Note: the PDK is modified. The flow below ran on ASAP7 with modified .lib files, in which the cells' delays, pin capacitances and power were randomly rescaled. The results are therefore not those of the original ASAP7. The other PDK files (.lef, .gds, wire RC) are unchanged.

`config.mk`:
```
export PLATFORM = asap7
export DESIGN_NAME = mul8_seq_ctrl
export DESIGN_NICKNAME = d
export VERILOG_FILES = /design/src/rtl/mul8_seq_ctrl.sv
export SDC_FILE = /design/constraint.sdc
export NUM_CORES = 1
export LEC_CHECK = 0
export BC_NLDM_LIB_FILES = /design/modified/asap7sc7p5t_AO_RVT_FF_nldm_211120.lib /design/modified/asap7sc7p5t_INVBUF_RVT_FF_nldm_220122.lib /design/modified/asap7sc7p5t_OA_RVT_FF_nldm_211120.lib /design/modified/asap7sc7p5t_SIMPLE_RVT_FF_nldm_211120.lib /design/modified/asap7sc7p5t_SEQ_RVT_FF_nldm_220123.lib
export BUFFER_PORTS_ARGS = -buffer_cell BUFx2_ASAP7_75t_R
export CORE_MARGIN = 0.75
export CORE_UTILIZATION = 29
export CORNER = BC
export CTS_CLUSTER_SIZE = 40
export DETAILED_ROUTE_END_ITERATION = 16
export GPL_TIMING_DRIVEN = 0
export MAX_ROUTING_LAYER = M5
export PLACE_DENSITY = 0.52
export REMOVE_ABC_BUFFERS = 1
export SETUP_SLACK_MARGIN = 50.0
export SYNTH_ARGS = -nofsm -noshare
export SYNTH_HDL_FRONTEND = slang
export SYNTH_SLANG_ARGS = --single-unit
```
`constraint.sdc`:
```
# times in ps, capacitances in fF
create_clock -name clk -period 459 [get_ports clk]
set_input_delay 22.95 -clock clk [delete_from_list [all_inputs] [get_ports clk]]
set_output_delay 22.95 -clock clk [all_outputs]
set_load 1 [all_outputs]
```
`src/rtl/mul8_seq_ctrl.sv`:
```
// Unsigned 8x8->16 multiply, one shared 4x4 array core, one nibble cross-product per cycle.
// Latency: result valid 4 cycles after accept (1 cycle for zero operands with MUL8_SEQ_ZERO_SKIP_EN).
// Backpressure: DONE holds p/out_valid until out_ready; in_ready only in IDLE.

module tt_um_array_multiplier_hhrb98 (
    input  logic [3:0] a,
    input  logic [3:0] b,
    output logic [7:0] p
);
    logic [7:0] row [4];

    always_comb begin
        for (int i = 0; i < 4; i++) begin
            row[i] = b[i] ? ({4'b0, a} << i) : 8'h00;
        end
        p = row[0] + row[1] + row[2] + row[3];
    end
endmodule

module mul8_seq_ctrl (
    input  logic        clk,
    input  logic        rst_n,
    input  logic        in_valid,
    output logic        in_ready,
    input  logic [7:0]  a,
    input  logic [7:0]  b,
    output logic        out_valid,
    input  logic        out_ready,
    output logic [15:0] p,
    output logic        busy
);
    typedef enum logic [1:0] {IDLE, MUL, DONE} state_t;

    state_t      state, state_nxt;
    logic [1:0]  step;
    logic [7:0]  a_q, b_q;
    logic [15:0] acc;
    logic [3:0]  core_a, core_b;
    logic [7:0]  core_p;
    logic [15:0] pp_sh;
    logic        zero_op;

    tt_um_array_multiplier_hhrb98 u_core (
        .a (core_a),
        .b (core_b),
        .p (core_p)
    );

    // Step order: aL*bL, aH*bL, aL*bH, aH*bH
    always_comb begin
        core_a = step[0] ? a_q[7:4] : a_q[3:0];
        core_b = step[1] ? b_q[7:4] : b_q[3:0];
        case (step)
            2'd0:    pp_sh = {8'h00, core_p};
            2'd3:    pp_sh = {core_p, 8'h00};
            default: pp_sh = {4'h0, core_p, 4'h0};
        endcase
    end

`ifdef MUL8_SEQ_ZERO_SKIP_EN
    assign zero_op = (a_q == 8'h00) || (b_q == 8'h00);
`else
    assign zero_op = 1'b0;
`endif

    always_ff @(posedge clk) begin
        if (!rst_n) state <= IDLE;
        else        state <= state_nxt;
    end

    always_comb begin
        state_nxt = state;
        case (state)
            IDLE:    if (in_valid) state_nxt = MUL;
            MUL:     if (zero_op || step == 2'd3) state_nxt = DONE;
            DONE:    if (out_ready) state_nxt = IDLE;
            default: state_nxt = IDLE;
        endcase
    end

    always_ff @(posedge clk) begin
        if (!rst_n) begin
            step <= 2'd0;
            acc  <= 16'h0000;
            p    <= 16'h0000;
            a_q  <= 8'h00;
            b_q  <= 8'h00;
        end else begin
            case (state)
                IDLE: begin
                    if (in_valid) begin
                        a_q  <= a;
                        b_q  <= b;
                        acc  <= 16'h0000;
                        step <= 2'd0;
                    end
                end
                MUL: begin
                    if (zero_op) begin
                        p <= 16'h0000;
                    end else begin
                        acc  <= acc + pp_sh;
                        step <= step + 2'd1;
                        if (step == 2'd3) p <= acc + pp_sh;
                    end
                end
                default: ;
            endcase
        end
    end

    always_comb begin
        in_ready  = (state == IDLE);
        out_valid = (state == DONE);
        busy      = (state != IDLE);
    end
endmodule

```
`asap7_excerpts/config.mk`:
```
# From asap7/config.mk (excerpt)
# A value set with ?= is a default, which the design's own settings replace.
export DONT_USE_CELLS          = *x1p*_ASAP7* *xp*_ASAP7*
export DONT_USE_CELLS          += SDF* ICG*
export MIN_ROUTING_LAYER       ?= M2
export MIN_CLK_ROUTING_LAYER   ?= M4
export MAX_ROUTING_LAYER       ?= M7
```
`asap7_excerpts/tech.lef`:
```
# From asap7/lef/asap7_tech_1x_201209.lef (excerpt)
LAYER M2
  TYPE ROUTING ;
  DIRECTION HORIZONTAL ;
  WIDTH 0.018 ;
  PITCH 0.045 0.036 ;
END M2
LAYER M3
  TYPE ROUTING ;
  DIRECTION VERTICAL ;
  PITCH 0.036 ;
  WIDTH 0.018 ;
END M3
LAYER M4
  TYPE ROUTING ;
  DIRECTION HORIZONTAL ;
  PITCH 0.048 ;
  WIDTH 0.024 ;
END M4
LAYER M5
  TYPE ROUTING ;
  DIRECTION VERTICAL ;
  PITCH 0.048 ;
  WIDTH 0.024 ;
END M5
LAYER M6
  TYPE ROUTING ;
  DIRECTION HORIZONTAL ;
  PITCH 0.064 ;
  WIDTH 0.032 ;
END M6
LAYER M7
  TYPE ROUTING ;
  DIRECTION VERTICAL ;
  PITCH 0.064 ;
  WIDTH 0.032 ;
  TYPE ROUTING ;
  DIRECTION VERTICAL ;
END M7
# From asap7/lef/asap7sc7p5t_28_R_1x_220121a.lef (excerpt)
SITE asap7sc7p5t
  CLASS CORE ;
  SIZE 0.054 BY 0.270 ;
END asap7sc7p5t
```
`asap7_excerpts/setRC.tcl`:
```
# From asap7/setRC.tcl (excerpt)
# kohm/um and fF/um, for estimates until the routed wires are extracted.
set_layer_rc -layer M2 -resistance 4.62311E-02 -capacitance 1.84542E-01
set_layer_rc -layer M3 -resistance 3.63251E-02 -capacitance 1.53955E-01
set_layer_rc -layer M4 -resistance 2.03083E-02 -capacitance 1.89434E-01
set_layer_rc -layer M5 -resistance 1.93005E-02 -capacitance 1.71593E-01
set_layer_rc -layer M6 -resistance 1.18619E-02 -capacitance 1.76146E-01
set_layer_rc -layer M7 -resistance 1.25311E-02 -capacitance 1.47030E-01
set_wire_rc -signal -resistance 3.23151E-02 -capacitance 1.73323E-01
set_wire_rc -clock -resistance 5.13971E-02 -capacitance 1.44549E-01
```
`asap7_excerpts/modified/cells.lib`:
```
/* modified .lib: these are not the original PDK's values */
/* Excerpt of the modified library that the flow read. Cells: for some kinds of gate, the type with
   the most total area after synthesis of the first run. Some cells of the worst setup path after
   layout of the first run are included. Delay tables are given for some arcs of that path, cut to
   the rows and columns near its slews and loads. Of an arc's conditions, only those that set its
   delay on the path are kept. Further tables are examples, with their first few index points only.
   All files have the units and conditions of the first. Other cells, attributes and tables are
   omitted. */
/* /design/modified/asap7sc7p5t_AO_RVT_FF_nldm_211120.lib (modified) */
library (asap7sc7p5t_AO_RVT_FF_nldm_211120) {
  delay_model : table_lookup;
  capacitive_load_unit (1,ff);
  leakage_power_unit : "1pW";
  time_unit : "1ps";
  voltage_unit : "1V";
  input_threshold_pct_fall : 50;
  input_threshold_pct_rise : 50;
  nom_voltage : 0.77;
  output_threshold_pct_fall : 50;
  output_threshold_pct_rise : 50;
  slew_lower_threshold_pct_fall : 10;
  slew_lower_threshold_pct_rise : 10;
  slew_upper_threshold_pct_fall : 90;
  slew_upper_threshold_pct_rise : 90;
  lu_table_template (delay_template_7x7_x1) {
    variable_1 : input_net_transition;
    variable_2 : total_output_net_capacitance;
  }
  cell (AO21x1_ASAP7_75t_R) {
    area : 0.08748;
    leakage_power () {
      value : 152.548;
    }
    pin (Y) {
      direction : output;
      function : "(A1 * A2) + (B)";
    }
    pin (A1) {
      direction : input;
      capacitance : 0.508407;
    }
    pin (A2) {
      direction : input;
      capacitance : 0.520022;
    }
    pin (B) {
      direction : input;
      capacitance : 0.52026;
    }
  }
  cell (AO21x2_ASAP7_75t_R) {
    area : 0.10206;
    pin (Y) {
      direction : output;
      function : "(A1 * A2) + (B)";
      timing () {
        related_pin : "B";
        timing_sense : positive_unate;
        timing_type : combinational;
        when : "(!A1 * A2)";
        cell_fall (delay_template_7x7_x1) {
          index_1 ("5, 10, 20");
          index_2 ("1.44, 2.88");
          values ( \
            "12.9067, 14.67", \
            "13.7069, 15.4763", \
            "15.304, 17.0612" \
          );
        }
      }
    }
    pin (A1) {
      direction : input;
      capacitance : 0.508101;
    }
    pin (A2) {
      direction : input;
      capacitance : 0.521158;
    }
    pin (B) {
      direction : input;
      capacitance : 0.521365;
    }
  }
}
/* /design/modified/asap7sc7p5t_INVBUF_RVT_FF_nldm_220122.lib (modified) */
library (asap7sc7p5t_INVBUF_RVT_FF_nldm_211120) {
  lu_table_template (delay_template_7x7_x1) {
    variable_1 : input_net_transition;
    variable_2 : total_output_net_capacitance;
  }
  cell (BUFx2_ASAP7_75t_R) {
    area : 0.0729;
    leakage_power () {
      value : 173.087;
    }
    pin (Y) {
      direction : output;
      function : "A";
    }
    pin (A) {
      direction : input;
      capacitance : 0.4097;
    }
  }
  cell (BUFx6f_ASAP7_75t_R) {
    area : 0.1458;
    pin (Y) {
      direction : output;
      function : "A";
      timing () {
        related_pin : "A";
        timing_sense : positive_unate;
        timing_type : combinational;
        cell_fall (delay_template_7x7_x1) {
          index_1 ("20, 40");
          index_2 ("2.88, 5.76, 11.52");
          values ( \
            "15.2898, 16.8188, 19.3394", \
            "19.3949, 21.0087, 23.6462" \
          );
        }
      }
    }
    pin (A) {
      direction : input;
      capacitance : 0.946544;
    }
  }
  cell (INVx1_ASAP7_75t_R) {
    area : 0.04374;
    leakage_power () {
      value : 65.8847;
    }
    pin (Y) {
      direction : output;
      function : "!A";
      timing () {
        related_pin : "A";
        timing_sense : negative_unate;
        timing_type : combinational;
        cell_fall (delay_template_7x7_x1) {
          index_1 ("40, 80, 160");
          index_2 ("0.72, 1.44");
          values ( \
            "9.44453, 13.1469", \
            "11.7222, 16.6902", \
            "14.1842, 20.8109" \
          );
        }
      }
    }
    pin (A) {
      direction : input;
      capacitance : 0.540136;
    }
  }
}
/* /design/modified/asap7sc7p5t_OA_RVT_FF_nldm_211120.lib (modified) */
library (asap7sc7p5t_OA_RVT_FF_nldm_211120) {
  lu_table_template (delay_template_7x7_x1) {
    variable_1 : input_net_transition;
    variable_2 : total_output_net_capacitance;
  }
  power_lut_template (power_template_7x7_x1) {
    variable_1 : input_transition_time;
    variable_2 : total_output_net_capacitance;
  }
  cell (OA211x2_ASAP7_75t_R) {
    area : 0.11664;
    leakage_power () {
      value : 268.083;
    }
    pin (Y) {
      direction : output;
      function : "(A1 * B * C) + (A2 * B * C)";
      internal_power () {
        related_pin : "C";
        when : "(!A1 * A2 * B)";
        rise_power (power_template_7x7_x1) {
          index_1 ("5, 10");
          index_2 ("1.44, 2.88, 5.76");
          values ( \
            "0.273314, 0.280459, 0.291456", \
            "0.27078, 0.277683, 0.288775" \
          );
        }
      }
    }
    pin (A1) {
      direction : input;
      capacitance : 0.400463;
    }
    pin (A2) {
      direction : input;
      capacitance : 0.42211;
    }
    pin (B) {
      direction : input;
      capacitance : 0.323393;
    }
    pin (C) {
      direction : input;
      capacitance : 0.330973;
    }
  }
  cell (OA21x2_ASAP7_75t_R) {
    area : 0.10206;
    pin (Y) {
      direction : output;
      function : "(A1 * B) + (A2 * B)";
      timing () {
        related_pin : "A2";
        timing_sense : positive_unate;
        timing_type : combinational;
        cell_fall (delay_template_7x7_x1) {
          index_1 ("5, 10");
          index_2 ("1.44, 2.88");
          values ( \
            "17.0597, 19.5696", \
            "18.4708, 20.9291" \
          );
        }
      }
    }
    pin (A1) {
      direction : input;
      capacitance : 0.457584;
    }
    pin (A2) {
      direction : input;
      capacitance : 0.479883;
    }
    pin (B) {
      direction : input;
      capacitance : 0.470878;
    }
  }
}
/* /design/modified/asap7sc7p5t_SIMPLE_RVT_FF_nldm_211120.lib (modified) */
library (asap7sc7p5t_SIMPLE_RVT_FF_nldm_250407) {
  lu_table_template (delay_template_7x7) {
    variable_1 : input_net_transition;
    variable_2 : total_output_net_capacitance;
  }
  power_lut_template (power_template_7x7) {
    variable_1 : input_transition_time;
    variable_2 : total_output_net_capacitance;
  }
  cell (AND2x2_ASAP7_75t_R) {
    area : 0.08748;
    cell_leakage_power : 123.376;
    leakage_power () {
      value : 123.376;
    }
    pin (Y) {
      direction : output;
      function : "(A * B)";
      timing () {
        related_pin : "A";
        timing_sense : positive_unate;
        timing_type : combinational;
        cell_fall (delay_template_7x7) {
          index_1 ("5, 10, 20, 40");
          index_2 ("1.44, 2.88");
          values ( \
            "11.2396, 12.9543", \
            "12.5322, 14.247", \
            "15.0599, 16.7756", \
            "19.062, 20.8533" \
          );
        }
      }
      internal_power () {
        related_pin : "B";
        rise_power (power_template_7x7) {
          index_1 ("5, 10, 20");
          index_2 ("1.44, 2.88");
          values ( \
            "0.66987, 0.692239", \
            "0.659741, 0.679294", \
            "0.646993, 0.659088" \
          );
        }
      }
    }
    pin (A) {
      direction : input;
      capacitance : 0.435456;
    }
    pin (B) {
      direction : input;
      capacitance : 0.444298;
    }
  }
  cell (FAx1_ASAP7_75t_R) {
    area : 0.20412;
    cell_leakage_power : 200.693;
    leakage_power () {
      value : 200.693;
    }
    pin (CON) {
      direction : output;
      function : "(!A * !B) + (!A * !CI) + (!B * !CI)";
      timing () {
        related_pin : "CI";
        timing_sense : negative_unate;
        timing_type : combinational;
        when : "(!A * B)";
        cell_rise (delay_template_7x7) {
          index_1 ("5, 10, 20");
          index_2 ("1.44, 2.88");
          values ( \
            "16.4891, 23.6818", \
            "17.8671, 25.1114", \
            "20.7781, 28.0299" \
          );
        }
      }
    }
    pin (SN) {
      direction : output;
      function : "(A * B * !CI) + (A * !B * CI) + (!A * B * CI) + (!A * !B * !CI)";
    }
    pin (A) {
      direction : input;
      capacitance : 1.57333;
    }
    pin (B) {
      direction : input;
      capacitance : 1.72632;
    }
    pin (CI) {
      direction : input;
      capacitance : 1.27149;
    }
  }
  cell (NAND2x1_ASAP7_75t_R) {
    area : 0.08748;
    cell_leakage_power : 105.153;
    leakage_power () {
      value : 105.153;
    }
    pin (Y) {
      direction : output;
      function : "(!A) + (!B)";
      timing () {
        related_pin : "A";
        timing_sense : negative_unate;
        timing_type : combinational;
        cell_rise (delay_template_7x7) {
          index_1 ("5, 10, 20");
          index_2 ("0.72, 1.44");
          values ( \
            "9.61613, 12.0989", \
            "11.6485, 14.1462", \
            "15.2449, 18.2167" \
          );
        }
      }
    }
    pin (A) {
      direction : input;
      capacitance : 0.873974;
    }
    pin (B) {
      direction : input;
      capacitance : 0.875246;
    }
  }
  cell (NOR2x1_ASAP7_75t_R) {
    area : 0.08748;
    cell_leakage_power : 85.3236;
    leakage_power () {
      value : 85.3236;
    }
    pin (Y) {
      direction : output;
      function : "(!A * !B)";
    }
    pin (A) {
      direction : input;
      capacitance : 0.740819;
    }
    pin (B) {
      direction : input;
      capacitance : 0.750849;
    }
  }
  cell (NOR3x2_ASAP7_75t_R) {
    area : 0.2916;
    pin (Y) {
      direction : output;
      function : "(!A * !B * !C)";
      timing () {
        related_pin : "B";
        timing_sense : negative_unate;
        timing_type : combinational;
        cell_fall (delay_template_7x7) {
          index_1 ("5, 10");
          index_2 ("1.44, 2.88");
          values ( \
            "8.95871, 10.8975", \
            "10.4745, 12.4424" \
          );
        }
      }
    }
    pin (A) {
      direction : input;
      capacitance : 1.97232;
    }
    pin (B) {
      direction : input;
      capacitance : 1.9281;
    }
    pin (C) {
      direction : input;
      capacitance : 1.78968;
    }
  }
  cell (OR2x2_ASAP7_75t_R) {
    area : 0.08748;
    cell_leakage_power : 213.598;
    leakage_power () {
      value : 213.598;
    }
    pin (Y) {
      direction : output;
      function : "(A) + (B)";
    }
    pin (A) {
      direction : input;
      capacitance : 0.545413;
    }
    pin (B) {
      direction : input;
      capacitance : 0.54344;
    }
  }
  cell (OR5x1_ASAP7_75t_R) {
    area : 0.11664;
    pin (Y) {
      direction : output;
      function : "(A) + (B) + (C) + (D) + (E)";
      timing () {
        related_pin : "C";
        timing_sense : positive_unate;
        timing_type : combinational;
        cell_fall (delay_template_7x7) {
          index_1 ("5, 10");
          index_2 ("1.44, 2.88, 5.76, 11.52");
          values ( \
            "35.2183, 40.7342, 49.8224, 65.5845", \
            "36.2277, 41.7401, 50.83, 66.592" \
          );
        }
      }
    }
    pin (A) {
      direction : input;
      capacitance : 0.538973;
    }
    pin (B) {
      direction : input;
      capacitance : 0.496354;
    }
    pin (C) {
      direction : input;
      capacitance : 0.49445;
    }
    pin (D) {
      direction : input;
      capacitance : 0.494836;
    }
    pin (E) {
      direction : input;
      capacitance : 0.533567;
    }
  }
  cell (XNOR2x2_ASAP7_75t_R) {
    area : 0.16038;
    cell_leakage_power : 200.675;
    leakage_power () {
      value : 200.675;
    }
    pin (Y) {
      direction : output;
      function : "(A * B) + (!A * !B)";
      timing () {
        related_pin : "B";
        timing_sense : non_unate;
        timing_type : combinational;
        cell_rise (delay_template_7x7) {
          index_1 ("5, 10");
          index_2 ("1.44, 2.88, 5.76");
          values ( \
            "22.714, 25.2599, 29.8094", \
            "24.3578, 26.8958, 31.4507" \
          );
        }
      }
    }
    pin (A) {
      direction : input;
      capacitance : 1.07142;
    }
    pin (B) {
      direction : input;
      capacitance : 1.0042;
    }
  }
}
/* /design/modified/asap7sc7p5t_SEQ_RVT_FF_nldm_220123.lib (modified) */
library (asap7sc7p5t_SEQ_RVT_FF_nldm_220123) {
  lu_table_template (delay_template_7x7) {
    variable_1 : input_net_transition;
    variable_2 : total_output_net_capacitance;
  }
  power_lut_template (passive_power_template_7x1) {
    variable_1 : input_transition_time;
  }
  cell (DFFHQNx1_ASAP7_75t_R) {
    area : 0.2916;
    leakage_power () {
      value : 393.322;
    }
    pin (QN) {
      direction : output;
      function : "IQN";
    }
    pin (CLK) {
      direction : input;
      capacitance : 0.349747;
      internal_power () {
        when : "(!D * !QN)";
        fall_power (passive_power_template_7x1) {
          index_1 ("5, 10");
          values ( \
            "0.576651, 0.571996" \
          );
        }
      }
    }
    pin (D) {
      direction : input;
      capacitance : 0.416305;
    }
    ff (IQN,IQNN) {
      clocked_on : "CLK";
      next_state : "!D";
    }
  }
  cell (DFFHQNx2_ASAP7_75t_R) {
    area : 0.30618;
    pin (QN) {
      direction : output;
      function : "IQN";
      timing () {
        related_pin : "CLK";
        timing_sense : non_unate;
        timing_type : rising_edge;
        cell_fall (delay_template_7x7) {
          index_1 ("10, 20");
          index_2 ("1.44, 2.88, 5.76");
          values ( \
            "35.6503, 39.1621, 44.7726", \
            "38.0017, 41.5129, 47.1228" \
          );
        }
      }
    }
    pin (CLK) {
      direction : input;
      capacitance : 0.349713;
    }
    pin (D) {
      direction : input;
      capacitance : 0.416441;
    }
    ff (IQN,IQNN) {
      clocked_on : "CLK";
      next_state : "!D";
    }
  }
}
```
# results with the modified .lib
Word level (Yosys, flattened, before mapping)

Cells that the tools add are included.

Register bits: 52
Input bits: 20
Output and inout port bits: 19
Word-level logic and storage cells: 40

Add/subtract/negate cells: 5
Equality and inequality tests: 6
Multiplexer cells: 15
Reduce and logical (&&, ||, !) cells: 8

Operator list:

| cell                                                   | count |
|---|---|
| one-hot mux 16 bit (2 select lines)                    | 2 |
| adder 16 bit                                           | 1 |
| 2-to-1 mux 16 bit                                      | 1 |
| 2-to-1 mux 4 bit                                       | 3 |
| adder 8 x 6 -> 8 bit                                   | 1 |
| adder 8 x 7 -> 8 bit                                   | 1 |
| adder 8 bit                                            | 1 |
| 2-to-1 mux 2 bit                                       | 4 |
| 2-to-1 mux 7 bit                                       | 1 |
| 2-to-1 mux 6 bit                                       | 1 |
| one-hot mux 2 bit (3 select lines)                     | 1 |
| AND reduction 2 bit                                    | 3 |
| 2-to-1 mux 5 bit                                       | 1 |
| == test 2 bit (second input constant)                  | 2 |
| zero test 2 bit                                        | 2 |
| inequality test 2 bit (second input constant)          | 2 |
| one-hot mux 2 bit (2 select lines)                     | 1 |
| nonzero test 2 bit                                     | 2 |
| AND reduction 3 bit                                    | 1 |
| adder 2 x 1 -> 2 bit (second input constant)           | 1 |
| == test 2 x 1 -> 1 bit (second input constant)         | 1 |
| inequality test 2 x 1 -> 1 bit (second input constant) | 1 |

Longest topological paths before layout

Gate-level depths: netlist of the first run.

Word-level depth: 8
Depth in mapped cells: 23
Mapped depth without buffers: 19

By module

From an unflattened synthesis of the first run, not the netlist that was laid out.

Cell total of the unflattened synthesis: 572
Area total of the unflattened synthesis: 66.354 um^2

By module, submodules not included:

| module                        | times used | cells an instance | area each (um^2) | seq. area each (um^2) |
|---|---|---|---|---|
| mul8_seq_ctrl                 | 1          | 477               | 56.498           | 15.163 |
| tt_um_array_multiplier_hhrb98 | 1          | 95                | 9.856            | 0.000 |

Worst setup path after synthesis of the first run

No wires, ideal clock.

Path kind: register -> register
Start point: register step[1]
End point: register acc[15]
Setup time: 13.0 ps
Data arrival time: 463.5 ps
Data required time: 446.0 ps
Path slack: -17.4 ps
Cell stages (with the launch flop): 22
Buffers on the path: 2
Clock period less this slack: 476.4 ps
Path through: DFFHQNx1 -> INVx1 -> BUFx3 -> AO21x2 -> NOR2x1 -> XNOR2x2 -> XNOR2x2 -> FAx1 -> OR2x2 -> FAx1 -> AND2x2 -> AO21x1 -> AO32x1 -> BUFx2 -> FAx1 -> INVx1 -> MAJx2 -> AOI221x1 -> OR4x1 -> NAND3x1 -> AND5x1 -> OA31x2

Word-level cells in the longest chain between the ends: 8
Elaborated cells between the ends (all ways): 13
Classes of those cells: 4 x add/sub; 1 x eq/ne; 7 x mux; 1 x reduce/logical

Ends and longest elaborated chain:

| what                                                 | RTL line | RTL |
|---|---|---|
| start: declaration                                   | 35       | `logic [1:0] step;` |
| start signal: assignment                             | 103      | `step <= step + 2'd1;` |
| 2-to-1 mux 4 bit                                     | 52       | `core_b = step[1] ? b_q[7:4] : b_q[3:0];` |
| 2-to-1 mux 4 bit or 2-to-1 mux 5 bit (tied branches) | 14       | `row[i] = b[i] ? ({4'b0, a} << i) : 8'h00;` |
| adder 8 bit                                          | 16       | `p = row[0] + row[1] + row[2] + row[3];` |
| adder 8 x 6 -> 8 bit                                 | 16       |  |
| adder 8 x 7 -> 8 bit                                 | 16       |  |
| one-hot mux 16 bit (2 select lines) (*)              | 53       | `case (step)` |
| adder 16 bit (*)                                     | 102      | `acc <= acc + pp_sh;` |
| one-hot mux 16 bit (2 select lines) (*)              | 89       | `case (state)` |
| end signal: assignment                               | 102      |  |
| end: declaration                                     | 37       | `logic [15:0] acc;` |

Mark *: on every way between the ends. The rest lies on a longest branch, timed or not.
A chain may end at the register's enable or synchronous reset.

Final worst setup path of the first run

Start point: register step[1]
End point: register p[11]

Word-level cells in the longest chain between the ends: 7
Elaborated cells between the ends (all ways): 13
Classes of those cells: 4 x add/sub; 1 x eq/ne; 6 x mux; 2 x reduce/logical

Ends and longest elaborated chain:

| what                                                 | RTL line | RTL |
|---|---|---|
| 2-to-1 mux 4 bit                                     | 52       |  |
| 2-to-1 mux 4 bit or 2-to-1 mux 5 bit (tied branches) | 14       |  |
| adder 8 bit                                          | 16       |  |
| adder 8 x 6 -> 8 bit                                 | 16       |  |
| adder 8 x 7 -> 8 bit                                 | 16       |  |
| one-hot mux 16 bit (2 select lines)                  | 53       |  |
| adder 16 bit                                         | 104      | `if (step == 2'd3) p <= acc + pp_sh;` |
| end signal: assignment                               | 104      |  |
| end: declaration                                     | 29       | `output logic [15:0] p,` |

Parallel ways exist; a longest one is shown, timed or not.

Cells and area after synthesis of the first run, for the excerpt's cell types

Instances and area:

| library cell     | count | total area (um^2) |
|---|---|---|
| DFFHQNx1         | 52    | 15.163 |
| AND2x2           | 52    | 4.549 |
| OA211x2          | 36    | 4.199 |
| BUFx2            | 52    | 3.791 |
| XNOR2x2          | 21    | 3.368 |
| NAND2x1          | 33    | 2.887 |
| INVx1            | 57    | 2.493 |
| AO21x1           | 23    | 2.012 |
| OR2x2            | 18    | 1.575 |
| OA21x2           | 15    | 1.531 |
| FAx1             | 7     | 1.429 |
| NOR2x1           | 15    | 1.312 |
| BUFx6f           | 3     | 0.437 |
| OR5x1            | 1     | 0.117 |
| AO21x2           | 1     | 0.102 |
| other types (28) | 143   | 17.846 |
| total            | 529   | 62.811 |

Cell delays on the worst setup path of the routed design of the first run

With extracted wires. A load is pins plus wire; the timer also models wire resistance, so a delay can differ from the table's value at that load.

Path kind: register -> register
Clock arrival at the launching flip-flop: 39.5 ps

Arc by arc:

| library cell | pins    | edge in and out | input wire delay (ps) | input slew (ps) | output load (fF) | arc delay (ps) |
|---|---|---|---|---|---|---|
| DFFHQNx2     | CLK->QN | rise->fall      | 0.0                   | 18.1            | 3.80             | 42.6 |
| BUFx6f       | A->Y    | fall->fall      | 0.7                   | 21.0            | 2.65             | 15.3 |
| AND2x4       | B->Y    | fall->fall      | 0.4                   | 5.9             | 0.57             | 9.1 |
| AO21x2       | B->Y    | fall->fall      | 0.0                   | 3.4             | 2.38             | 13.7 |
| NOR2x2       | B->Y    | fall->rise      | 0.3                   | 7.8             | 1.08             | 6.7 |
| XNOR2x2      | B->Y    | rise->rise      | 0.1                   | 7.7             | 1.09             | 23.0 |
| XNOR2x2      | B->Y    | rise->fall      | 0.1                   | 8.8             | 1.92             | 29.4 |
| FAx1         | B->CON  | fall->rise      | 0.2                   | 11.1            | 2.17             | 23.1 |
| FAx1         | CON->SN | rise->fall      | 0.0                   | 37.8            | 1.17             | 15.1 |
| OR2x2        | A->Y    | fall->fall      | 0.1                   | 26.0            | 1.39             | 22.4 |
| FAx1         | CI->CON | fall->rise      | 0.1                   | 8.7             | 2.61             | 23.3 |
| INVx1        | A->Y    | rise->fall      | 0.3                   | 43.5            | 0.45             | 8.2 |
| AND2x2       | A->Y    | fall->fall      | 0.0                   | 10.6            | 1.06             | 12.2 |
| OA211x2      | C->Y    | fall->fall      | 0.0                   | 4.9             | 0.60             | 25.7 |
| OR5x1        | C->Y    | fall->fall      | 0.0                   | 9.1             | 3.13             | 42.1 |
| MAJx2        | A->Y    | fall->fall      | 0.7                   | 26.6            | 2.56             | 25.4 |
| AOI221x1     | A2->Y   | fall->rise      | 0.4                   | 11.8            | 2.35             | 12.8 |
| BUFx3        | A->Y    | rise->rise      | 0.4                   | 20.4            | 2.02             | 15.3 |
| NOR3x2       | B->Y    | rise->fall      | 0.2                   | 7.4             | 2.85             | 11.5 |
| MAJx2        | C->Y    | fall->fall      | 0.4                   | 17.9            | 1.81             | 22.1 |
| OA21x2       | A2->Y   | fall->fall      | 0.3                   | 9.6             | 0.63             | 17.0 |
| OR3x1        | A->Y    | fall->fall      | 0.0                   | 6.1             | 0.52             | 18.8 |

Data arrival time: 479.2 ps
Data required time: 499.3 ps
Path slack: 20.1 ps

# results with the modified .lib
==> key figures, run 1 <==
Run status
  – Run status: complete, no violations

STA
  – Tmin final: 438.9 ps
  – Final-report hold violation count: 0
  – Final setup fails: 0
  – Final hold slack: 2.348 ps
  – Fin. max-slew vios: 0
  – Max-slew headroom: 0.2953
  – Tcrit/Tclk final: 0.9563
  – Setup Skew: 2.977 ps
  – Fmax: 2278 MHz
  – RSZ-0062 raised after global routing: yes
  – Worst Tran Pin Value: 225.5 ps

GRT
  – Largest net degree at the start of global routing: 54
  – GRT M3 Usage: 0.1258
  – Grt ovf: 0
  – GR M2 Demand/Resource: 0.1415
  – Total track usage: 0.07991
  – Vias in the first global route: 4385
  – Busiest layer in global routing: M2
  – First-pass GRT wire length: between 2000 and 2500 um
  – Grt M4 use: 0.01469

Setup path
  – Crit path cell chain: BUFx6f -> AND2x4 -> AO21x2 -> NOR2x2 -> XNOR2x2 -> XNOR2x2 -> FAx1 -> OR2x2 -> FAx1 -> INVx1 -> AND2x2 -> OA211x2 -> OR5x1 -> MAJx2 -> AOI221x1 -> BUFx3 -> NOR3x2 -> MAJx2 -> OA21x2 -> OR3x1
  – Buf+Inv Stages, Crit Path: 3
  – Crit-path slowest cell: DFFHQNx2
  – Crit path max-delay family: simple AND/OR/NAND/NOR gates
  – Crit-path max cell delay: around 43 ps
  – Crit path kind: register to register
  – Req. time, crit path: 499 ps
  – Max Fanout on Critical Path: 4
  – Startpoint class of the critical path: register
  – Worst path arrival time: approximately 480 ps
  – Crit end category: register

Clock network
  – CTS root buffer: BUFx4
  – TritonCTS clock tree: done
  – CTS Buf Count: 5
  – Clock Path Buffers: 2
  – Reg clk slew, reported paths: 18 ps
  – Clock latency on the worst-skew pair: 40 ps
  – Htree depth: 2
  – Sinks on the clock net: between 50 and 60

Routing
  – M2 Wirelength: 547 um
  – DRC: 0
  – Routed wire per std cell: approximately 2.0 um
  – Final wirelength: 1319 um
  – M3 Routed Length: 665 um
  – Post-route ant nets: 0
  – Drt first pass iters: 4
  – Via density: a little over 7
  – WL M4: 70 um
  – Total number of vias: 4677
  – 1st-iter DRT viols: approximately 100

Power
  – Switching power: 0.0001161 W
  – Logic pwr share: 0.390
  – Net Sw Frac: 0.3195
  – Power share of the sequential group: 0.405
  – Clk pwr share: 0.205
  – Final Power: 0.0003633 W
  – VDD IR max: 1.519 mV
  – Cell Pwr Density: 5271 nW/um^2
  – Lkg Pwr: between 90 and 100 nW
  – Internal power: around 0.00025 W

Floorplan
  – Overall die width: 16.22 um
  – Site Rows: between 50 and 60
  – IO Count: 39
  – Die H: 16.22 um
  – DIE AREA: 263.0 sq um
  – Core ar.: 214.2 sq um
  – Initial Util: 0.2933

Placed design
  – Post-Place Cells: a little over 600
  – PortBufs: 38
  – Detailed placement HPWL: 946.1 um
  – Gpl congestion: 0.6105

Layout
  – Post-layout nets: 579
  – Fin util: 0.3218
  – Layout area overhead: 9.726%
  – N_diodes: 0
  – Share of cells above drive strength 1: 0.4674
  – Non-filler cells, final: 660

Synth
  – Top cell type's share of synthesized area: 0.2414
  – Syn Std Cell Area: approximately 63 sq um
  – Syn Area/Cell: 0.1187 sq um
  – Synth Flop Type: DFFHQNx1
  – Count of different cell masters after synthesis: 43
  – Ranking of synthesized cells by area: DFFHQNx1, AND2x2, OA211x2
  – Post-synthesis sequential area ratio: 0.2414
  – Post-Synthesis Cells: 529
  – Synth Register Bits: 52
  – FFs w/ async S/R, synth: 0
  – Yosys top cell by area: DFFHQNx1
  – Yosys warns: 1

Worst hold path
  – Worst hold path class: input port to register

Flow run
  – Max_cap viols: 0
[power groups by stage]
stage,clock (W),combinational (W),sequential (W)
2_1_floorplan,0,0.000111,0.000152
3_3_place_gp,0,0.000129,0.000153
3_5_place_dp,0,0.000129,0.000153
4_1_cts,0.0000778,0.000140,0.000147
5_1_grt,0.0000822,0.000148,0.000147
6_report,0.0000745,0.000142,0.000147
[through the flow]
| step | cell area, sq um | worst slack [ps] | TNS (ps) |
|---|---|---|---|
| 3_5_place_dp | 64.24 | -95.86 | -1402 |
| 2_1_floorplan | 58.32 | -31.40 | -154.5 |
| 5_1_grt | 68.92 | 6.621 | 0 |
| 4_1_cts | 68.06 | 20.45 | 0 |
| 3_3_place_gp | 64.24 | -95.60 | -1400 |
| 6_report | 68.92 | 20.06 | 0 |
[per-layer routing]
layer  part of all wire  vias up
M1                    -     1858
M2                 0.41     2592
M7                    0        -
M5                0.027        0
M3                 0.50      192
M6                    0        0
M4                0.053       35
[repair_timing]
item	CTS	global route
setup buffers	28	3
pin swaps	38	17
resized for setup	13	4
hold endpoints to repair	0	5
endpoints found under the setup margin	24	22
hold buffers	0	5
[synthesized netlist by cell type, drive strengths merged, types with 9 or more instances]
| cell | instances |
|---|---|
| AOI21 | 11 |
| AO21 | 24 |
| OR2 | 18 |
| OR3 | 9 |
| NOR2 | 15 |
| AND2 | 53 |
| AND4 | 12 |
| INV | 58 |
| XNOR2 | 23 |
| NAND2 | 33 |
| AND3 | 17 |
| AO221 | 10 |
| BUF | 58 |
| MAJ | 9 |
| OA21 | 15 |
| DFFHQN | 52 |
| AO32 | 14 |
| OR4 | 15 |
| OA211 | 36 |
[registers in the layout, summed over array words and instances (netlist names)]
signal	cells
a_q	8
b_q	8
acc	16
p	16
state	2
step	2
[worst register-to-register path, stage delays in order (launching register included)]
cell and delay (ps):
DFFHQNx2 43, BUFx6f 16, AND2x4 9, AO21x2 14, NOR2x2 7, XNOR2x2 23
XNOR2x2 30, FAx1 38, OR2x2 22, FAx1 23, INVx1 9, AND2x2 12
OA211x2 26, OR5x1 42, MAJx2 26, AOI221x1 13, BUFx3 16, NOR3x2 12
MAJx2 23, OA21x2 17, OR3x1 19
[placed cells by master, fill, tap and decap left out, drive strengths merged, types with 7 or more instances in the layout]
cell and instances:
BUF 80, INV 59, AND2 53, DFFHQN 52
OA211 36, NAND2 33, AO21 24, XNOR2 23
OR2 18, AND3 17, OR4 15, OA21 15
NOR2 15, AO32 14, AND4 12, AOI21 11
AO221 10, MAJ 9, OR3 9, FA 7
[final cells by class]
cell class,instances,area [sq um]
clock buffer,6,0.6853
clock inverter,1,0.08748
fill,1046,145.2
inverter,58,2.610
multi-input combinational,361,41.12
sequential,52,15.19
tap,108,3.149
timing repair buffer,74,6.080
[path summary, 6_finish.rpt]
kind | start | slack [ps] | endpoint | depth (start not counted)
min reg2reg | acc[14] | 39 | acc[14] | 2
max | step[1] | 20 | p[11] | 20
max reg2reg | step[1] | 20 | p[11] | 20
min | a[6] | 2 | a_q[6] | 2
[cell families (layout without fill, tap and decap cells)]
group           after synthesis  after routing  share of synthesized area
simple gates                180            180                     0.2658
buf+inv                     116            139                     0.1123
xor+xnor                     24             24                    0.06175
flops                        52             52                     0.2414
compound gates              141            141                     0.2772
fa+ha+maj                    16             16                    0.04155
No activity file was read; power rests on OpenSTA's default activity.
==> run 2: changes to the inputs <==
--- a/config.mk
+++ b/config.mk
@@ -13,6 +13,7 @@
 export CTS_CLUSTER_SIZE = 40
 export DETAILED_ROUTE_END_ITERATION = 16
 export GPL_TIMING_DRIVEN = 0
+export HOLD_SLACK_MARGIN = 6.0
 export MAX_ROUTING_LAYER = M5
 export PLACE_DENSITY = 0.52
 export REMOVE_ABC_BUFFERS = 1
# results with the modified .lib
==> run 2 against run 1 <==
Compared with the run above: critical path depth stayed put; clock power hardly changed; register-to-register slack hardly changed; fmax hardly changed; clock-buffer cell count stayed put; power is 0.49% higher; first-iteration DRC count is 0.96% higher; sequential share of layout area is 0.25 points lower; critical path type unchanged; largest cell class unchanged.
==> key figures, run 2 (synthesized netlist as in run 1, its figures left out) <==
GRT
  – Grt ovf: 0
  – GR M2 Demand/Resource: 0.1416
  – Busiest layer in global routing: M2
  – Total track usage: 0.08029
  – First-pass GRT wire length: 2111 um
  – Grt M4 use: 0.01499
  – GRT M3 Usage: 0.1272
  – Vias in the first global route: between 4000 and 5000
  – Largest net degree at the start of global routing: 54

Clock network
  – Htree depth: 2
  – CTS Buf Count: 5
  – CTS root buffer: BUFx4
  – Clock Path Buffers: 2
  – TritonCTS clock tree: done
  – Clock latency on the worst-skew pair: 40 ps
  – Reg clk slew, reported paths: 18 ps
  – Sinks on the clock net: 52

STA
  – RSZ-0062 raised after global routing: yes
  – Fin. max-slew vios: 0
  – Tcrit/Tclk final: 0.9560
  – Tmin final: 438.8 ps
  – Final-report hold violation count: 0
  – Final setup fails: 0
  – Setup TNS: 0 ps
  – Max-slew headroom: 0.2948
  – Worst Tran Pin Value: 225.7 ps
  – Fmax: approximately 2300 MHz
  – Setup Skew: 3.051 ps

Setup path
  – Worst path arrival time: approximately 480 ps
  – Crit path kind: register to register
  – Crit end category: register
  – Startpoint class of the critical path: register
  – Req. time, crit path: 499 ps
  – Max Fanout on Critical Path: 4

Layout
  – Share of cells above drive strength 1: 0.4778
  – Post-layout nets: 590
  – Non-filler cells, final: 671
  – Biggest regs: acc: 16 flops, p: 16 flops
  – Layout area overhead: 11.00%
  – N_diodes: 0
  – Fin util: 0.3256
  – Commonest non-fill, non-tap cell in the layout: INVx1
  – Final Cell Area: roughly 70 sq um
  – Most frequent cells in the layout: INVx1, BUFx2, AND2x2, DFFHQNx1, OA211x2

Worst hold path
  – Worst hold path class: input port to register

Routing
  – Drt first pass iters: 4
  – Via density: between 7 and 8
  – Total number of vias: roughly 4700
  – Routed wire per std cell: about 2.0 um
  – Final wirelength: around 1300 um
  – 1st-iter DRT viols: 105
  – Post-route ant nets: 0
  – DRC: 0

Power
  – VDD IR max: ~1.5 mV
  – Cell Pwr Density: around 5200 nW/um^2
  – Lkg Pwr: 96.33 nW

Placed design
  – Placement-stage cell area: 64.24 sq um
  – Detailed placement HPWL: ~950 um
  – Gpl congestion: 0.6105
  – Post-Place Cells: 617
  – PortBufs: 38

Floorplan
  – Initial Util: 0.2933
  – Die H: between 15 and 20 um
  – Site Rows: 54
  – IO Count: 39
  – Core ar.: 214.2 sq um
  – Overall die width: 16.22 um
  – DIE AREA: 263.0 sq um

Flow run
  – Max_cap viols: 0

Run status
  – Run status: complete, no violations
==> run 2: final timing paths <==
path / startpoint / to / slack [ps] / cells after the start
setup / recovery: step[1] / p[11] / 20 / 20
hold / removal: out_ready / state[1] / 8 / 4
setup reg to reg: step[1] / p[11] / 20 / 20
hold reg to reg: acc[14] / acc[14] / 39 / 2
==> run 2: where the power goes <==
group | switching [W] | internal, W | total [W]
registers | 0.00000518 | 0.000142 | 0.000147
logic | 0.0000655 | 0.0000777 | 0.000143
clock network | 0.0000460 | 0.0000287 | 0.0000747
total | 0.000117 | 0.000248 | 0.000365
==> run 2: layout make-up <==
class	count	area (sq um)
Tap cell	108	3.149
Timing Repair Buffer	85	6.882
Multi-Input combinational cell	361	41.12
Fill cell	1049	144.4
Clock buffer	6	0.6853
Inverter	58	2.610
Sequential cell	52	15.19
Clock inverter	1	0.08748
==> run 2: stage by stage <==
step / setup slack, ps / power (W) / hold WS, ps
3_3_place_gp: -95.60 / 0.0002817 / 37.13
2_1_floorplan: -31.40 / 0.0002626 / 21.22
5_1_grt: 6.621 / 0.0003796 / 6.200
6_report: 20.21 / 0.0003651 / 8.246
4_1_cts: 20.45 / 0.0003670 / 7.198
3_5_place_dp: -95.86 / 0.0002825 / 38.10
==> run 2: per-layer routing <==
metal	routed length, um	vias up
M7	0	-
M6	0	0
M5	33	0
M4	67	35
M3	670	179
M2	551	2620
M1	-	1880
==> run 2: critical path, stage by stage (launching register included) <==
cell	delay, ps
DFFHQNx2	42
BUFx6f	15
AND2x4	9
AO21x2	14
NOR2x2	7
XNOR2x2	23
XNOR2x2	29
FAx1	38
OR2x2	22
FAx1	23
INVx1	8
AND2x2	12
OA211x2	26
OR5x1	42
MAJx2	25
AOI221x1	13
BUFx3	15
NOR3x2	11
MAJx2	22
OA21x2	17
OR3x1	19
==> run 2: timing repair <==
| action | 4_1_cts | 5_1_grt |
|---|---|---|
| setup buffers | 28 | 3 |
| setup endpoints to repair | 24 | 22 |
| hold buffers | 16 | 0 |
| resized for setup | 13 | 4 |
| hold endpoints to repair | 16 | 0 |
| pin swaps | 38 | 17 |
==> run 3: changes to the inputs <==
--- a/config.mk
+++ b/config.mk
@@ -18,6 +18,7 @@
 export PLACE_DENSITY = 0.52
 export REMOVE_ABC_BUFFERS = 1
 export SETUP_SLACK_MARGIN = 50.0
+export SKIP_LAST_GASP = 1
 export SYNTH_ARGS = -nofsm -noshare
 export SYNTH_HDL_FRONTEND = slang
 export SYNTH_SLANG_ARGS = --single-unit
==> constraint.sdc (replaced) <==
# times in ps, capacitances in fF
create_clock -name clk -period 370 [get_ports clk]
set_input_delay 18.5 -clock clk [delete_from_list [all_inputs] [get_ports clk]]
set_output_delay 18.5 -clock clk [all_outputs]
set_load 1 [all_outputs]
# results with the modified .lib
==> run 3 against run 2 <==
Compared with the run above: the run now ends with negative setup slack unresolved; final cell count rose by 0.30%; global-route usage about the same; fmax increased by 0.13%; clock power increased by 23%; sequential share of layout area hardly changed; die area did not move; sequential cell count unchanged; highest routed layer unchanged; via count about the same; largest power group unchanged; register-to-register slack got worse by 88 ps; combinational power up 25%; largest cell class unchanged; power is 24% higher; setup slack lost 88 ps.
==> key figures, run 3 (synthesized netlist as in run 1, its figures left out) <==
GRT
  – First-pass GRT wire length: 2115 um
  – Largest net degree at the start of global routing: 54
  – Vias in the first global route: between 4000 and 5000
  – Grt ovf: 0
  – Total track usage: 0.08043

Setup path
  – Critical Path Stages: 20
  – Worst Setup EP: p[11]
  – Worst r2r dst: p[11]
  – Buf+Inv Stages, Crit Path: 3
  – Req. time, crit path: 410 ps
  – Crit path max-delay family: simple AND/OR/NAND/NOR gates
  – Crit path kind: register to register
  – Crit-path slowest cell: DFFHQNx2
  – Crit path from: step[1]
  – Crit end category: register
  – Worst path arrival time: 478 ps
  – Crit path cell chain: BUFx6f -> AND2x4 -> AO21x2 -> NOR2x2 -> XNOR2x2 -> XNOR2x2 -> FAx1 -> OR2x2 -> FAx1 -> INVx1 -> AND2x2 -> OA211x2 -> OR5x1 -> MAJx2 -> AOI221x1 -> BUFx3 -> NOR3x2 -> MAJx2 -> OA21x2 -> OR3x1
  – R2R depth: 20
  – R2R Path Start: step[1]
  – Crit-path max cell delay: 42 ps
  – Startpoint class of the critical path: register
  – R2R setup slack: -68 ps
  – Max Fanout on Critical Path: 4

Layout
  – Post-layout nets: 592
  – Most frequent cells in the layout: INVx1, BUFx2, AND2x2, DFFHQNx1, OA211x2
  – Register Area: 15.19 sq um
  – Commonest non-fill, non-tap cell in the layout: INVx1
  – Layout area overhead: 11.26%
  – Biggest regs: acc: 16 flops, p: 16 flops
  – Share of cells above drive strength 1: 0.4796
  – Fill cells: between 1000 and 1500
  – Fin util: 0.3263
  – N_diodes: 0
  – Multi-input gate area: 41.12 sq um

STA
  – Final setup fails: 22
  – Final-report hold violation count: 0
  – Tmin final: ~440 ps
  – Fin. max-slew vios: 0
  – Setup TNS: -1239 ps
  – Worst Tran Pin Value: 225.5 ps
  – Setup Skew: 2.785 ps
  – Max-slew headroom: 0.2954
  – Tcrit/Tclk final: 1.184
  – Fmax: approximately 2300 MHz
  – RSZ-0062 raised after global routing: yes
  – Final worst slack: -68.22 ps

Routing
  – Final wirelength: 1321 um
  – DRC: 0
  – 1st-iter DRT viols: approximately 100
  – Routed wire per std cell: 1.963 um
  – Total number of vias: 4718
  – Post-route ant nets: 0
  – Drt first pass iters: 4
  – Via density: 7.010

Floorplan
  – Site Rows: 54
  – Initial Util: 0.2933
  – IO Count: 39
  – DIE AREA: 263.0 sq um
  – Overall die width: 16.22 um
  – Core ar.: 214.2 sq um
  – Die H: 16.22 um

Clock network
  – Sinks on the clock net: 52
  – Clock Path Buffers: 2
  – Clock latency on the worst-skew pair: 40 ps
  – CTS Buf Count: 5
  – CTS root buffer: BUFx4
  – Htree depth: 2
  – TritonCTS clock tree: done
  – Reg clk slew, reported paths: 18 ps

Worst hold path
  – Worst hold path class: input port to register

Power
  – Final Power: ~0.00045 W
  – Lkg Pwr: 96.55 nW
  – Cell Pwr Density: 6491 nW/um^2
  – VDD IR max: 1.883 mV

Placed design
  – Gpl congestion: 0.6105
  – Pre-CTS setup slack: -184.9 ps
  – Detailed placement HPWL: 946.1 um
  – PortBufs: 38

Run status
  – Failing checks: negative setup slack
  – Run status: finished, violations left

Flow run
  – Max_cap viols: 0
[run 3: report_power, final]
group	internal, W	total [W]	switching (W)
registers	0.000176	0.000182	0.00000639
logic	0.0000977	0.000179	0.0000814
clock network	0.0000356	0.0000920	0.0000564
total	0.000309	0.000454	0.000144
[run 3: how the worst min path moves through the flow]
stage	end	slack (ps)	cells past startpoint	from
final	a_q[0]	8	3	a[0]
after global routing	a_q[0]	6	3	a[0]
after CTS	a_q[0]	7	3	a[0]
after detailed placement	acc[14]	38	2	acc[14]
after global placement	acc[14]	37	2	acc[14]
after floorplan	p[13]	17	1	rst_n
[run 3: metrics by stage]
step | hold slack (ps) | cell area [sq um] | cells
after floorplan | 16.77 | 58.32 | 471
after global placement | 37.13 | 64.24 | 617
after detailed placement | 38.10 | 64.24 | 617
after CTS | 7.162 | 69.30 | 669
after global routing | 6.051 | 69.88 | 673
final | 8.377 | 69.88 | 673
[run 3: tightest hold or removal path: stages]
cell,delay [ps]
BUFx2,9
BUFx2,11
OA211x2,20
[run 3: cell type report]
cell class              instances  area share
clock buffers                   6    0.009806
clock inverters                 1    0.001252
inverters                      58     0.03735
multi-input cells             361      0.5884
flip-flops and latches         52      0.2174
well taps                     108     0.04507
repair buffers                 87      0.1008
[run 3: repair_timing]
item | 4_1_cts | 5_1_grt
pin swaps | 40 | 20
endpoints found under the setup margin | 26 | 26
setup buffers | 28 | 4
gates resized for setup | 13 | 4
hold endpoints to repair | 17 | 0
hold buffers | 17 | 0
[run 3: layer usage]
metal  wire length (um)  GRT usage
M2                  549     0.1419
M3                  663     0.1274
M4                   71    0.01499
M5                   36    0.01512
M6                    0          -
M7                    0          -
